===== src/rtl/riscv_pkg.sv =====
// RISC-V base opcodes and the shared 32-bit bus type.
package riscv_pkg;

    typedef logic [31:0] bus32_t;

    localparam logic [6:0] OP_LUI    = 7'b0110111;
    localparam logic [6:0] OP_AUIPC  = 7'b0010111;
    localparam logic [6:0] OP_JAL    = 7'b1101111;
    localparam logic [6:0] OP_JALR   = 7'b1100111;
    localparam logic [6:0] OP_BRANCH = 7'b1100011;
    localparam logic [6:0] OP_LW     = 7'b0000011;
    localparam logic [6:0] OP_SW     = 7'b0100011;
    localparam logic [6:0] OP_ALU_I  = 7'b0010011;
    localparam logic [6:0] OP_ALU_R  = 7'b0110011;

endpackage


===== src/rtl/tartaruga_pkg.sv =====
// Encoder-local types: instruction format enum, an encoded-word record and
// the opcode-to-format decode helper.
package tartaruga_pkg;
    import riscv_pkg::*;

    typedef enum logic [2:0] {
        FMT_R,
        FMT_I,
        FMT_S,
        FMT_B,
        FMT_U
    } enc_fmt_t;

    // One pipeline entry: the packed word and its range-error flag.
    typedef struct packed {
        bus32_t instr;
        logic   err;
    } enc_word_t;

    // Anything that is not a recognised U/I/S/B opcode is encoded as R-type.
    function automatic enc_fmt_t decode_fmt(input logic [6:0] opcode);
        enc_fmt_t fmt;
        case (opcode)
            OP_LUI, OP_AUIPC: fmt = FMT_U;
            OP_ALU_I, OP_LW:  fmt = FMT_I;
            OP_SW:            fmt = FMT_S;
            OP_BRANCH:        fmt = FMT_B;
            default:          fmt = FMT_R;
        endcase
        return fmt;
    endfunction

endpackage


===== src/rtl/imm_pack.sv =====
// Combinational instruction packer: format decode, field/immediate packing
// and (with INSTR_ENCODER_RANGE_CHECK_EN) immediate range checking.
module imm_pack
    import riscv_pkg::*;
    import tartaruga_pkg::*;
(
    input  logic [6:0] opcode,
    input  logic [4:0] rd,
    input  logic [4:0] rs1,
    input  logic [4:0] rs2,
    input  logic [2:0] funct3,
    input  logic [6:0] funct7,
    input  bus32_t     imm,
    output bus32_t     instr,
    output logic       err
);

    enc_fmt_t fmt;
    bus32_t   word;

    // Pack fields and immediate bits for the decoded format.
    always_comb begin
        fmt  = decode_fmt(opcode);
        word = '0;
        case (fmt)
            FMT_U:   word = {imm[31:12], rd, opcode};
            FMT_I:   word = {imm[11:0], rs1, funct3, rd, opcode};
            FMT_S:   word = {imm[11:5], rs2, rs1, funct3, imm[4:0], opcode};
            FMT_B:   word = {imm[12], imm[10:5], rs2, rs1, funct3,
                             imm[4:1], imm[11], opcode};
            default: word = {funct7, rs2, rs1, funct3, rd, opcode};
        endcase
    end

`ifdef INSTR_ENCODER_RANGE_CHECK_EN
    logic range_bad;

    // An immediate fits when every bit above the field's sign bit matches it.
    always_comb begin
        range_bad = 1'b0;
        case (fmt)
            FMT_U:        range_bad = |imm[11:0];
            FMT_I, FMT_S: range_bad = !((&imm[31:11]) || !(|imm[31:11]));
            FMT_B:        range_bad = !((&imm[31:12]) || !(|imm[31:12])) || imm[0];
            default:      range_bad = 1'b0;
        endcase
    end

    assign instr = range_bad ? '0 : word;
    assign err   = range_bad;
`else
    assign instr = word;
    assign err   = 1'b0;
`endif

endmodule


===== src/rtl/instr_encoder.sv =====
// RISC-V instruction encoder with a one-entry output stage plus one skid
// entry, registered ready and a 16-bit accepted-request counter.
// Optional immediate range checking: define INSTR_ENCODER_RANGE_CHECK_EN.
module instr_encoder
    import riscv_pkg::*;
    import tartaruga_pkg::*;
(
    input  logic        clk_i,
    input  logic        rstn_i,
    input  logic        valid_i,
    input  logic [6:0]  opcode_i,
    input  logic [4:0]  rd_i,
    input  logic [4:0]  rs1_i,
    input  logic [4:0]  rs2_i,
    input  logic [2:0]  funct3_i,
    input  logic [6:0]  funct7_i,
    input  bus32_t      imm_i,
    input  logic        ready_i,
    output logic        ready_o,
    output logic        valid_o,
    output bus32_t      instr_o,
    output logic        err_o,
    output logic [15:0] cnt_o
);

    enc_word_t   new_word;
    enc_word_t   out_word_reg,  out_word_next;
    enc_word_t   skid_word_reg, skid_word_next;
    logic        out_valid_reg, out_valid_next;
    logic        skid_valid_reg, skid_valid_next;
    logic        ready_reg,     ready_next;
    logic [15:0] cnt_reg,       cnt_next;
    logic        accept;
    logic        consume;

    imm_pack u_imm_pack (
        .opcode (opcode_i),
        .rd     (rd_i),
        .rs1    (rs1_i),
        .rs2    (rs2_i),
        .funct3 (funct3_i),
        .funct7 (funct7_i),
        .imm    (imm_i),
        .instr  (new_word.instr),
        .err    (new_word.err)
    );

    // Next-state for output stage, skid entry, ready and counter.
    always_comb begin
        accept          = valid_i & ready_reg;
        consume         = out_valid_reg & ready_i;
        out_valid_next  = out_valid_reg;
        out_word_next   = out_word_reg;
        skid_valid_next = skid_valid_reg;
        skid_word_next  = skid_word_reg;
        if (skid_valid_reg) begin
            // ready is low here, so nothing new arrives; skid refills output.
            if (consume) begin
                out_word_next   = skid_word_reg;
                skid_valid_next = 1'b0;
            end
        end else if (accept) begin
            if (!out_valid_reg || consume) begin
                out_valid_next = 1'b1;
                out_word_next  = new_word;
            end else begin
                skid_valid_next = 1'b1;
                skid_word_next  = new_word;
            end
        end else if (consume) begin
            out_valid_next = 1'b0;
        end
        ready_next = !skid_valid_next;
        cnt_next   = cnt_reg + {15'd0, accept};
    end

    // State registers; reset drops any buffered requests.
    always_ff @(posedge clk_i) begin
        if (!rstn_i) begin
            out_valid_reg  <= 1'b0;
            out_word_reg   <= '0;
            skid_valid_reg <= 1'b0;
            skid_word_reg  <= '0;
            ready_reg      <= 1'b0;
            cnt_reg        <= '0;
        end else begin
            out_valid_reg  <= out_valid_next;
            out_word_reg   <= out_word_next;
            skid_valid_reg <= skid_valid_next;
            skid_word_reg  <= skid_word_next;
            ready_reg      <= ready_next;
            cnt_reg        <= cnt_next;
        end
    end

    assign ready_o = ready_reg;
    assign valid_o = out_valid_reg;
    assign instr_o = out_word_reg.instr;
    assign err_o   = out_word_reg.err;
    assign cnt_o   = cnt_reg;

endmodule


===== config.mk =====
export PLATFORM = ihp-sg13g2
export DESIGN_NAME = instr_encoder
export DESIGN_NICKNAME = d
export VERILOG_FILES = /design/src/rtl/riscv_pkg.sv /design/src/rtl/tartaruga_pkg.sv /design/src/rtl/imm_pack.sv /design/src/rtl/instr_encoder.sv
export SDC_FILE = /design/constraint.sdc
export NUM_CORES = 1
export LEC_CHECK = 0
export ABC_CLOCK_PERIOD_IN_PS = 2900
export BUFFER_PORTS_ARGS = -buffer_cell sg13g2_buf_2
export CAP_MARGIN = 20
export CORE_ASPECT_RATIO = 0.6
export CORE_MARGIN = 25
export CORE_UTILIZATION = 39
export DETAILED_ROUTE_END_ITERATION = 6
export SYNTH_ARGS = -nofsm -noshare
export SYNTH_HDL_FRONTEND = slang
export SYNTH_SLANG_ARGS = --single-unit

===== constraint.sdc =====
create_clock -name clk_i -period 2.9 [get_ports clk_i]
set_input_delay 0.29 -clock clk_i [delete_from_list [all_inputs] [get_ports clk_i]]
set_output_delay 0.29 -clock clk_i [all_outputs]
set_load 0.02 [all_outputs]

Word level (Yosys, flattened, before mapping)
Index checks and enable logic that the tools add are counted.
{"block": "classes", "mux": 13, "n_reduce_logical": 11, "addsub": 1, "n_eq_ne": 12, "bitwise_logic": 4}
{"operator": "33-bit 2-to-1 mux", "n": 4}
{"operator": "32-bit case mux with 4 select lines", "n": 1}
{"operator": "16-bit by 1-bit adder with 16-bit output", "n": 1}
{"operator": "7-bit by 5-bit equality test with 1-bit output, second input constant", "n": 2}
{"operator": "7-bit by 6-bit equality test with 1-bit output, second input constant", "n": 2}
{"operator": "3-bit case mux with 4 select lines", "n": 1}
{"operator": "3-bit AND reduction", "n": 3}
{"operator": "7-bit by 2-bit equality test with 1-bit output, second input constant", "n": 1}
{"operator": "7-bit equality test, second input constant", "n": 1}
{"operator": "1-bit 2-to-1 mux", "n": 7}
{"operator": "3-bit by 2-bit equality test with 1-bit output, second input constant", "n": 2}
{"operator": "2-bit nonzero test", "n": 3}
{"operator": "2-bit by 1-bit inequality test with 1-bit output, second input constant", "n": 2}
{"operator": "2-bit OR reduction", "n": 2}
{"operator": "3-bit by 1-bit equality test with 1-bit output, second input constant", "n": 1}
{"operator": "3-bit equality test, second input constant", "n": 1}
{"operator": "1-bit bitwise AND", "n": 2}
{"operator": "1-bit zero test", "n": 2}
{"operator": "1-bit NOT", "n": 2}
{"operator": "1-bit logical OR", "n": 1}
{"block": "word_totals", "elab_cells": 48, "output_inout_bits": 51, "register_bits": 84, "input_bits": 68}

Logic depth before layout (Yosys ltp)
Gate-level depths: netlist of run 1.
{"block": "logic_depth", "word_depth": 8, "depth_mapped": 9, "depth_no_buf": 5}

By module
A second synthesis of run 1 with hierarchy kept.
{"block": "hier_totals", "cells_unflattened": 507, "area_unflattened_um2": 8480.0}
{"mod": "instr_encoder", "area_per_inst_um2": 7580.5, "cells_each": 423, "seq_area_each_um2": 4164.0, "instances": 1}
{"mod": "imm_pack", "area_per_inst_um2": 899.5, "cells_each": 84, "seq_area_each_um2": 0.0, "instances": 1}

Worst setup path before layout of run 1
Ideal clock, no wire load.
{"block": "synth_timing", "kind": "input-to-reg", "from": "input opcode_i[6]", "to": "register skid_word_reg[17] (netlist name)", "arrival_time_ns": 1.163, "path_stages": 9, "setup_slack_ns": 1.620, "setup_time_ns": 0.117, "path_buffers": 4, "required_ns": 2.783, "cell_sequence": "buf_8 nand3b_1 buf_4 nor3_2 buf_8 buf_16 mux2_1 mux2_1 and2_1"}
{"block": "synth_via", "elab_chain_len": 5, "word_cells_on_any_way": 14, "classes_between": "eq/ne (10); mux (2); reduce/logical (2)"}
{"item": "start: declaration", "line_no": "instr_encoder.sv:11", "source": "input logic [6:0] opcode_i,"}
{"item": "7-bit by 5-bit equality test with 1-bit output (tied with other cells)", "line_no": "tartaruga_pkg.sv:23", "source": "case (opcode)"}
{"item": "2-bit OR reduction", "line_no": "tartaruga_pkg.sv:23"}
{"item": "3-bit case mux with 4 select lines (*)", "line_no": "tartaruga_pkg.sv:23"}
{"item": "3-bit by 2-bit equality test with 1-bit output (tied with other cells)", "line_no": "imm_pack.sv:25", "source": "case (fmt)"}
{"item": "32-bit case mux with 4 select lines (*)", "line_no": "imm_pack.sv:25"}
{"item": "end signal: assignment", "line_no": "instr_encoder.sv:90", "source": "skid_word_reg <= skid_word_next;"}
{"item": "end: declaration", "line_no": "instr_encoder.sv:28", "source": "enc_word_t skid_word_reg, skid_word_next;"}
Every way passes the cells marked *; elsewhere a longest branch is shown, timed or not.
A chain may end at the register's enable or synchronous reset.

Worst setup path after layout of run 1
{"block": "layout_timing", "from": "register skid_valid_reg", "to": "register skid_word_reg[17] (netlist name)"}
{"block": "layout_via", "elab_chain_len": 2}
{"item": "start: declaration", "line_no": "instr_encoder.sv:30", "source": "logic skid_valid_reg, skid_valid_next;"}
{"item": "start signal: assignment", "line_no": "instr_encoder.sv:89", "source": "skid_valid_reg <= skid_valid_next;"}
{"item": "1-bit NOT (no line)"}
{"item": "3-bit AND reduction (no line)"}
Every way passes these cells.

==> results of run 1 <==
worst max-delay path by stage:
stage	from	to	slack, ns	cells after the start
floorplan	opcode_i[6]	skid_word_reg[17]	1.62	9
global placement	opcode_i[6]	skid_word_reg[26]	1.06	8
detailed placement	opcode_i[6]	skid_word_reg[27]	0.97	8
CTS	skid_valid_reg	skid_word_reg[18]	1.22	7
global route	skid_valid_reg	skid_word_reg[18]	1.03	7
finish	skid_valid_reg	skid_word_reg[17]	1.20	7
per-stage QoR:
stage          total power [mW]  hold slack (ns)  setup WS, ns    util
2_1_floorplan             1.759           0.2729         1.620       -
3_3_place_gp              1.848           0.2767         1.065  0.4782
3_5_place_dp              1.852           0.2803        0.9662  0.4782
4_1_cts                   3.098           0.2330         1.219  0.5179
5_1_grt                   3.179           0.2405         1.033  0.5179
6_report                  3.073           0.2528         1.201  0.5179
power breakdown:
part           switching, mW  internal (mW)  total [mW]
clock                  0.394          0.839        1.23
combinational          0.135         0.0899       0.225
sequential            0.0151           1.60        1.61
total                  0.545           2.53        3.07
cell type report:
type | count | area [um2]
Clock buffer | 17 | 749.3
Clock inverter | 13 | 70.76
Fill cell | 1201 | 9943
Inverter | 12 | 65.32
Multi-Input combinational cell | 347 | 3705
Sequential cell | 83 | 4066
Tie cell | 84 | 609.6
Timing Repair Buffer | 166 | 1417
synth_stat cells (3+ instances only):
| cell | number |
|---|---|
| a21o_1 | 7 |
| a21oi_1 | 22 |
| a221oi_1 | 11 |
| and2_1 | 69 |
| and4_1 | 4 |
| buf_1 | 27 |
| buf_2 | 11 |
| buf_4 | 5 |
| buf_8 | 3 |
| dfrbpq_1 | 83 |
| inv_1 | 12 |
| mux2_1 | 33 |
| nand2_1 | 20 |
| nand3_1 | 28 |
| nand4_1 | 18 |
| nor2_1 | 12 |
| nor2b_1 | 7 |
| nor3_2 | 4 |
| o21ai_1 | 67 |
| or2_1 | 14 |
| xnor2_1 | 10 |
| xor2_1 | 4 |
cells in the final DEF (no fill, tap or decap), types with 11 or more instances in the layout:
master    instances
tiehi            83
inv_1            25
dfrbpq_1         83
a221oi_1         11
buf_1            49
or2_1            14
mux2_1           33
and2_1           69
o21ai_1          67
a21oi_1          22
nand2_1          20
nor2_1           12
nand4_1          18
buf_16           16
nand3_1          28
buf_2           117
cell families (layout without fill, tap and decap cells):
| kind of cell | after synthesis | after routing | synth area share |
|---|---|---|---|
| XOR/XNOR | 14 | 14 | 0.02438 |
| other | 2 | 84 | 0.001741 |
| AND/OR/NAND/NOR | 189 | 189 | 0.2148 |
| AO/OA/AOI/OAI | 110 | 110 | 0.1310 |
| buffers and inverters | 59 | 208 | 0.06596 |
| flip-flops | 83 | 83 | 0.4878 |
| multiplexers | 34 | 34 | 0.07423 |
metal layers:
layer	vias to the layer above	share of wire	GRT usage
Metal5	-	0	0
Metal3	55	0.47	0.1151
Metal2	1773	0.51	0.1658
Metal1	2127	-	-
Metal4	0	0.013	0
worst max-delay path, delay by kind of cell (launching register included):
family	cells	cell delay (ns)
multiplexers	1	0.22
flip-flops	1	0.21
AND/OR/NAND/NOR	2	0.40
buffers and inverters	4	0.76
==> impl_metrics.ini, run 1 <==
[outcome]
status = finished, violations left
violations = fanout limit

[min_path]
hold_path_end = skid_word_reg[28]
hold_depth = 3
hold_path.class = in -> reg
worstHoldStart = funct7_i[2]

[die]
ios = 119
fp-row-count = 29
die_h_um = 163.2
n_tap_cell = 0
die_x_um = 238.7
start_util = 0.4041
fp.dieArea_mm2 = 0.03897
core_area_mm2 = 0.02063

[clocking]
cts_max_level = 4
cts_tree = done
cts_num_sinks = 83
clk_latency_ns = 0.31
postCtsSetupBuffers = 0
clk_pin_slew_worst_paths_ns = 0.03
cts_made_buffers = 17
clock-root-buffer = buf_8
cts_buffer_depth = 2
ctsResizeCount = 0
holdBufCountCts = 0

[sta]
slew_viol_final = 0
fin_skew_ns = 0.01417
worst_pin_slew_ns = 0.3563
rsz0062_at_grt = false
finalCritPeriodShare = 0.5858
fmax_mhz = 588.7
final-hold-violation-count = 0
finalSetupTns_ns = 0
layout_min_cycle_time_ns = 1.699
max-slew-margin-rel = 0.8579
finalSetupViolations = 0
drv_fanout = 1

[logic_synthesis]
ys_top_cells_by_area = dfrbpq_1, and2_1, o21ai_1
ys_warn_count = 1
synth_seq_cells = 83
netlist_instances = 491
synth_cell_types = 37
synthFlopType = dfrbpq_1
yosysTopAreaCellShare = 0.4878
yosysTopAreaCell = dfrbpq_1
synth_area_mm2 = 0.008335
seq_area_frac_synth = 0.4878
avgSynthCellArea_um2 = 16.98

[critical_path]
critPathKind = reg -> reg
cp.arrival_ns = 1.88
ff2ff_setup_slack_ns = 1.20
crit_path_max_incr_delay_ns = 0.32
cp_max_fo = 7
reg2reg_depth = 7
reg2reg_to = skid_word_reg[17]
cp_cell_sequence = buf_1 -> nor4_2 -> buf_1 -> buf_1 -> buf_1 -> mux2_1 -> and2_1
crit_path_top_delay_cell = nor4_2
cp.required_ns = 3.08
r2r-start = skid_valid_reg
cpMostUsedCell = buf_1
critPathLaunchType = flop
cp-end-kind = flop

[drt]
wl_metal2_um = 10210
avgViaCountPerCell = 5.478
wl_um = 19860
dr.pass1.iters = 4
wl_metal4_um = 266
drc = 0
via_count = 3955
drt_iter0_drc = 185
wl_metal3_um = 9389
wl_per_cell_um = 27.51
ant_nets = 0

[finish]
instances_no_fill = 722
final_area_mm2 = 0.01068
finalNetCount = 779
syn_to_final_growth_pct = 28.17
drive_gt1_frac = 0.2008
n_antenna_cell = 0

[power_and_ir_drop]
powerDensity_mw_per_mm2 = 287.6
p_leak_nw = 678.1
ir_drop_mv = 6.452

[global_routing]
grt_max_degree = 17
antenna_found_initial = 0
grt_remaining_overflow = 0
grt_pass1_wl_um = 29990
grt_pass1_vias = 4280
grt_usage = 0.06878

[placed_design]
dp.cells = 692
place_area_mm2 = 0.009863
place_congestion = 0.5431
portBuffers = 117
hpwl_um = 16130

[flow_run]
maxCapViolations = 0
(Power assumes the default switching activity.)
==> run 2: changes to the inputs <==
- ABC_AREA: unset -> 1
- ABC_CLOCK_PERIOD_IN_PS: 2900 -> 1500
- clock period: 2.9 -> 1.5 ns (I/O delays scaled with it)
==> run 2 against run 1 <==
The run still ends with fanout limit unresolved. Total power is 90% higher. Maximum frequency is 14% higher. Non-clock buffer count is 18 higher. Critical path type unchanged. Largest power group unchanged. Highest routed layer unchanged.
==> impl_metrics.ini, run 2 <==
[sta]
slew_viol_final = 0
layout_min_cycle_time_ns = 1.488
setup_slack_ns = 0.01157
finalCritPeriodShare = 0.9923
fmax_mhz = 671.8
rsz0062_at_grt = true
drv_fanout = 1
max-slew-margin-rel = 0.9066
worst_pin_slew_ns = 0.2341
final-hold-violation-count = 0
finalSetupViolations = 0
finalSetupTns_ns = 0
fin_skew_ns = 0.01239

[finish]
multiInputGateArea_mm2 = 0.002887
n_antenna_cell = 0
final_common_cell = buf_2
syn_to_final_growth_pct = 37.13
ff_latch_area_mm2 = 0.004068
finalNetCount = 813
drive_gt1_frac = 0.1984
fillers = 1046
layout_common_cells = buf_2, a21oi_1, tiehi, o21ai_1, dfrbpq_1

[outcome]
violations = fanout limit
status = finished, violations left

[drt]
wl_metal2_um = 9801
via_count = 4021
drt_iter0_drc = 246
avgViaCountPerCell = 5.319
drc = 0
ant_nets = 0
wl_metal3_um = 8302
wl_metal4_um = 462
dr.pass1.iters = 4
wl_per_cell_um = 24.56
wl_um = 18570

[logic_synthesis]
synthTopCellsByCount = a21oi_1, dfrbpq_1, o21ai_1, inv_1, nand2_1
ys_warn_count = 1
ys_top_cells_by_area = dfrbpq_1, a21oi_1, o21ai_1
synth_cell_types = 21
yosysMostFrequentCell = a21oi_1
synthFlopType = dfrbpq_1
yosysTopAreaCellShare = 0.5449
avgSynthCellArea_um2 = 15.14
yosysTopAreaCell = dfrbpq_1
synth_seq_cells = 83
seq_area_frac_synth = 0.5449
netlist_instances = 493
synth_area_mm2 = 0.007463

[critical_path]
critPathLaunchType = flop
cp-end-kind = flop
critPathKind = reg -> reg
cp.required_ns = 1.67
cp_max_fo = 4
cp.arrival_ns = 1.66

[clocking]
cts_tree = done
cts_buffer_depth = 2
cts_max_level = 4
cts_num_sinks = 83
cts_made_buffers = 17
clock-root-buffer = buf_8
clk_pin_slew_worst_paths_ns = 0.03
clk_latency_ns = 0.30

[power_and_ir_drop]
p_int_mw = 4.857
p_total_mw = 5.853
clkPwrFrac = 0.402
p_sw_frac = 0.1700
ir_drop_mv = 10.55
p_sw_uw = 994.7
seq_power_share = 0.533
powerDensity_mw_per_mm2 = 571.9
p_comb_frac = 0.065
p_leak_nw = 550.2

[die]
fp-row-count = 27
ios = 119
n_tap_cell = 0
core_area_mm2 = 0.01817
start_util = 0.4106
die_h_um = 157.2
fp.dieArea_mm2 = 0.03592
die_x_um = 228.6

[min_path]
hold_path.class = in -> reg

[global_routing]
grt_max_degree = 17
grt_usage = 0.07016
antenna_found_initial = 0
grt_pass1_vias = 4179
grt_remaining_overflow = 0
grt_pass1_wl_um = 28210

[flow_run]
maxCapViolations = 0

[placed_design]
place_congestion = 0.5441
portBuffers = 117
pre_cts_slack_ns = -0.04419
hpwl_um = 15460
run 2: cell count changes in the layout (fill, tap and decap cells not counted), sizes merged, moves of 14 or more:
cell,delta
a21oi,+77
and2,-64
inv,+37
mux2,-34
nand2,+28
nand3,-22
nor2,+19
buf,+18
nand2b,+15
o21ai,+15
nand4,-14
nor3,+14
or2,-14
run 2: layout make-up:
class                      count  area share
clock buffer                  17     0.07323
clock inverter                13    0.006915
tie                           84     0.05957
timing repair buffer         184      0.1546
multi-input combinational    326      0.2821
inverter                      49     0.02606
sequential                    83      0.3975
run 2: cells by family (layout without fill, tap and decap cells):
logic type / after synthesis / in the layout / synth area share
AO/OA/AOI/OAI: 191 / 191 / 0.2353
AND/OR/NAND/NOR: 135 / 135 / 0.1500
flip-flops: 83 / 83 / 0.5449
buffers and inverters: 82 / 263 / 0.06784
other: 2 / 84 / 0.001945
run 2: final timing paths:
check | start | to | slack [ns] | depth (start not counted)
worst max-delay path | cnt_o[0] | cnt_o[15] | 0.01 | 10
worst min-delay path | opcode_i[1] | skid_word_reg[2] | 0.06 | 3
worst max register to register | cnt_o[0] | cnt_o[15] | 0.01 | 10
worst min register to register | instr_o[19] | instr_o[19] | 0.30 | 2
run 2: stage by stage:
stage	utilization	hold slack [ns]	cells	instance area (um2)
global placement	0.5159	0.2905	723	9377
finish	0.5630	0.05707	756	10230
detailed placement	0.5159	0.2981	723	9377
global route	0.5630	0.02339	756	10230
floorplan	-	0.2619	575	8058
CTS	0.5616	0.04237	754	10210
run 2: power by group through the flow:
stage                     clock, mW  combinational (mW)  sequential [mW]
after floorplan                   0               0.165             3.17
after global placement            0               0.372             3.14
after detailed placement          0               0.378             3.14
after CTS                      2.39               0.380             3.12
after global routing           2.48               0.428             3.12
final                          2.35               0.381             3.12
run 2: critical path, stage by stage, from the launching register on:
cell and delay, ns:
dfrbpq_2 0.19, nand3_1 0.14, nor3_2 0.12, nand4_1 0.18
nor3_2 0.11, nand4_1 0.10, buf_2 0.11, nor3_2 0.12
nand3_1 0.15, nand2b_2 0.05, nor2b_2 0.09
run 2: per-layer routing:
layer | share of wire | GRT usage | up-vias
Metal5 | 0 | 0 | -
Metal4 | 0.025 | 0.002371 | 0
Metal3 | 0.45 | 0.1165 | 70
Metal2 | 0.53 | 0.1677 | 1791
Metal1 | - | - | 2160
run 2: repair_timing:
item                                    4_1_cts  5_1_grt
endpoints found under the setup margin        1        3
hold buffers                                  0        0
setup buffers                                 1        2
hold endpoints to repair                      0        0
gates resized for setup                       1        2
==> run 3: changes to the inputs <==
- CTS_BUF_LIST: unset -> sg13g2_buf_4 sg13g2_buf_8
- CTS_CLUSTER_SIZE: unset -> 8
- SETUP_SLACK_MARGIN: unset -> 0.2
==> run 3 against run 2 <==
The flow finishes with violations (fanout limit, setup timing). Total power shrank 15%. Die area is the same. Count of clock-buffer cells in the layout is the same. Flip-flop and latch count is the same. Maximum frequency shrank 8.0%. Critical path depth grew 6. Worst setup slack lost 0.13 ns. Register-to-register slack lost 0.13 ns. Global-route usage grew 0.16 points. Utilization shrank 0.16 points. Cell count grew 4.2%.
==> impl_metrics.ini, run 3 (synthesized netlist as in run 2, its figures left out) <==
[outcome]
status = finished, violations left
violations = fanout limit, setup timing

[finish]
final_area_mm2 = 0.01020
layout_common_cells = buf_2, a21oi_1, tiehi, o21ai_1, dfrbpq_1
fillers = 1032
finalNetCount = 845
utilization = 0.5614
final_common_cell = buf_2
drive_gt1_frac = 0.2322
syn_to_final_growth_pct = 36.74
instances_no_fill = 788
n_antenna_cell = 0

[critical_path]
crit_path_max_incr_delay_ns = 0.18
reg2reg_depth = 16
cpMostUsedCell = buf_1
ff2ff_setup_slack_ns = -0.12
cp_max_fo = 2
cp.required_ns = 1.60
critPathKind = reg -> reg
critPathLaunchType = flop
cp-end-kind = flop
cp.arrival_ns = 1.72
crit_path_top_delay_cell = dfrbpq_2
cp_cell_sequence = nand3_1 -> nor3_2 -> nand4_1 -> buf_1 -> buf_1 -> buf_2 -> buf_1 -> buf_1 -> buf_1 -> buf_2 -> buf_1 -> buf_2 -> buf_1 -> inv_2 -> nor2_2 -> nor3_2

[global_routing]
grt_pass1_wl_um = 28810
grt_pass1_vias = 4295
grt_usage = 0.07171
antenna_found_initial = 0
grt_remaining_overflow = 0
grt_max_degree = 17

[clocking]
cts_made_buffers = 17
cts_max_level = 4
clk_latency_ns = 0.23
cts_num_sinks = 83
clock-root-buffer = buf_8
cts_buffer_depth = 2
clk_pin_slew_worst_paths_ns = 0.03
holdBufCountCts = 0
cts_tree = done

[power_and_ir_drop]
p_total_mw = 4.969
powerDensity_mw_per_mm2 = 487.0
p_leak_nw = 551.0
ir_drop_mv = 12.58

[placed_design]
hpwl_um = 15080
place_area_mm2 = 0.009353
portBuffers = 117
pre_cts_slack_ns = -0.006896
dp.cells = 723
place_congestion = 0.5416

[drt]
wl_per_cell_um = 24.38
drt_iter0_drc = 240
avgViaCountPerCell = 5.294
dr.pass1.iters = 4
ant_nets = 0
wl_um = 19210
via_count = 4172
drc = 0

[die]
n_tap_cell = 0
fp.dieArea_mm2 = 0.03592
die_h_um = 157.2
start_util = 0.4106
ios = 119
die_x_um = 228.6
fp-row-count = 27
core_area_mm2 = 0.01817

[sta]
finalSetupViolations = 7
setup_slack_ns = -0.1182
slew_viol_final = 0
whs_ns = 0.1138
max-slew-margin-rel = 0.9076
fmax_mhz = 618.0
layout_min_cycle_time_ns = 1.618
fin_skew_ns = 0.002875
rsz0062_at_grt = true
finalCritPeriodShare = 1.079
final-hold-violation-count = 0
finalSetupTns_ns = -0.4299
drv_fanout = 1
worst_pin_slew_ns = 0.2316

[flow_run]
maxCapViolations = 0

[min_path]
hold_depth = 3
hold_path.class = in -> reg
## run 3: cell count changes in the layout (fill, tap and decap cells not counted), moves of 5 or more
cell,previous run,this run
buf_1,59,77
nor3_2,4,9
buf_8,2,17
buf_2,123,138
inv_2,0,5
inv_1,62,57
buf_16,16,0
nor2_2,1,6
nor3_1,15,10
nor2_1,31,26
## run 3: path summary, 6_finish.rpt
check,start,to
worst max-delay path,cnt_o[0],cnt_o[6]
worst max register to register,cnt_o[0],cnt_o[6]
worst min-delay path,rstn_i,skid_word_reg[12]
worst min register to register,instr_o[21],instr_o[21]
## run 3: worst max-delay path: cells and delay by family (launching register included)
kind / cells / cell delay, ns
buffers and inverters: 11 / 0.73
flip-flops: 1 / 0.18
AND/OR/NAND/NOR: 5 / 0.54
## run 3: repair_timing
item | CTS | global route
gates resized for setup | 3 | 37
hold endpoints to repair | 0 | 0
endpoints found under the setup margin | 15 | 64
cloned | 0 | 0
setup buffers | 20 | 15
pin swaps | 1 | 6
## run 3: power breakdown
group          internal [mW]  total, mW  switching, mW
clock network          0.851       1.46          0.613
registers               3.09       3.12         0.0260
logic                  0.150      0.388          0.238
## run 3: final cells by class
cell class,instances,area [um2],area share
Timing Repair Buffer,216,1825,0.1789
Inverter,49,275.8,0.02703
Multi-Input combinational cell,326,2952,0.2893
Sequential cell,83,4070,0.3988
Clock inverter,13,70.76,0.006935
Clock buffer,17,401.0,0.03930
Tie cell,84,609.6,0.05974
## run 3: metal layers
metal | global-route usage | up-vias | wire, um
Metal1 | - | 2227 | -
Metal2 | 0.1786 | 1853 | 10420
Metal3 | 0.1143 | 92 | 8264
Metal4 | 0.001498 | 0 | 525
Metal5 | 0 | - | 0
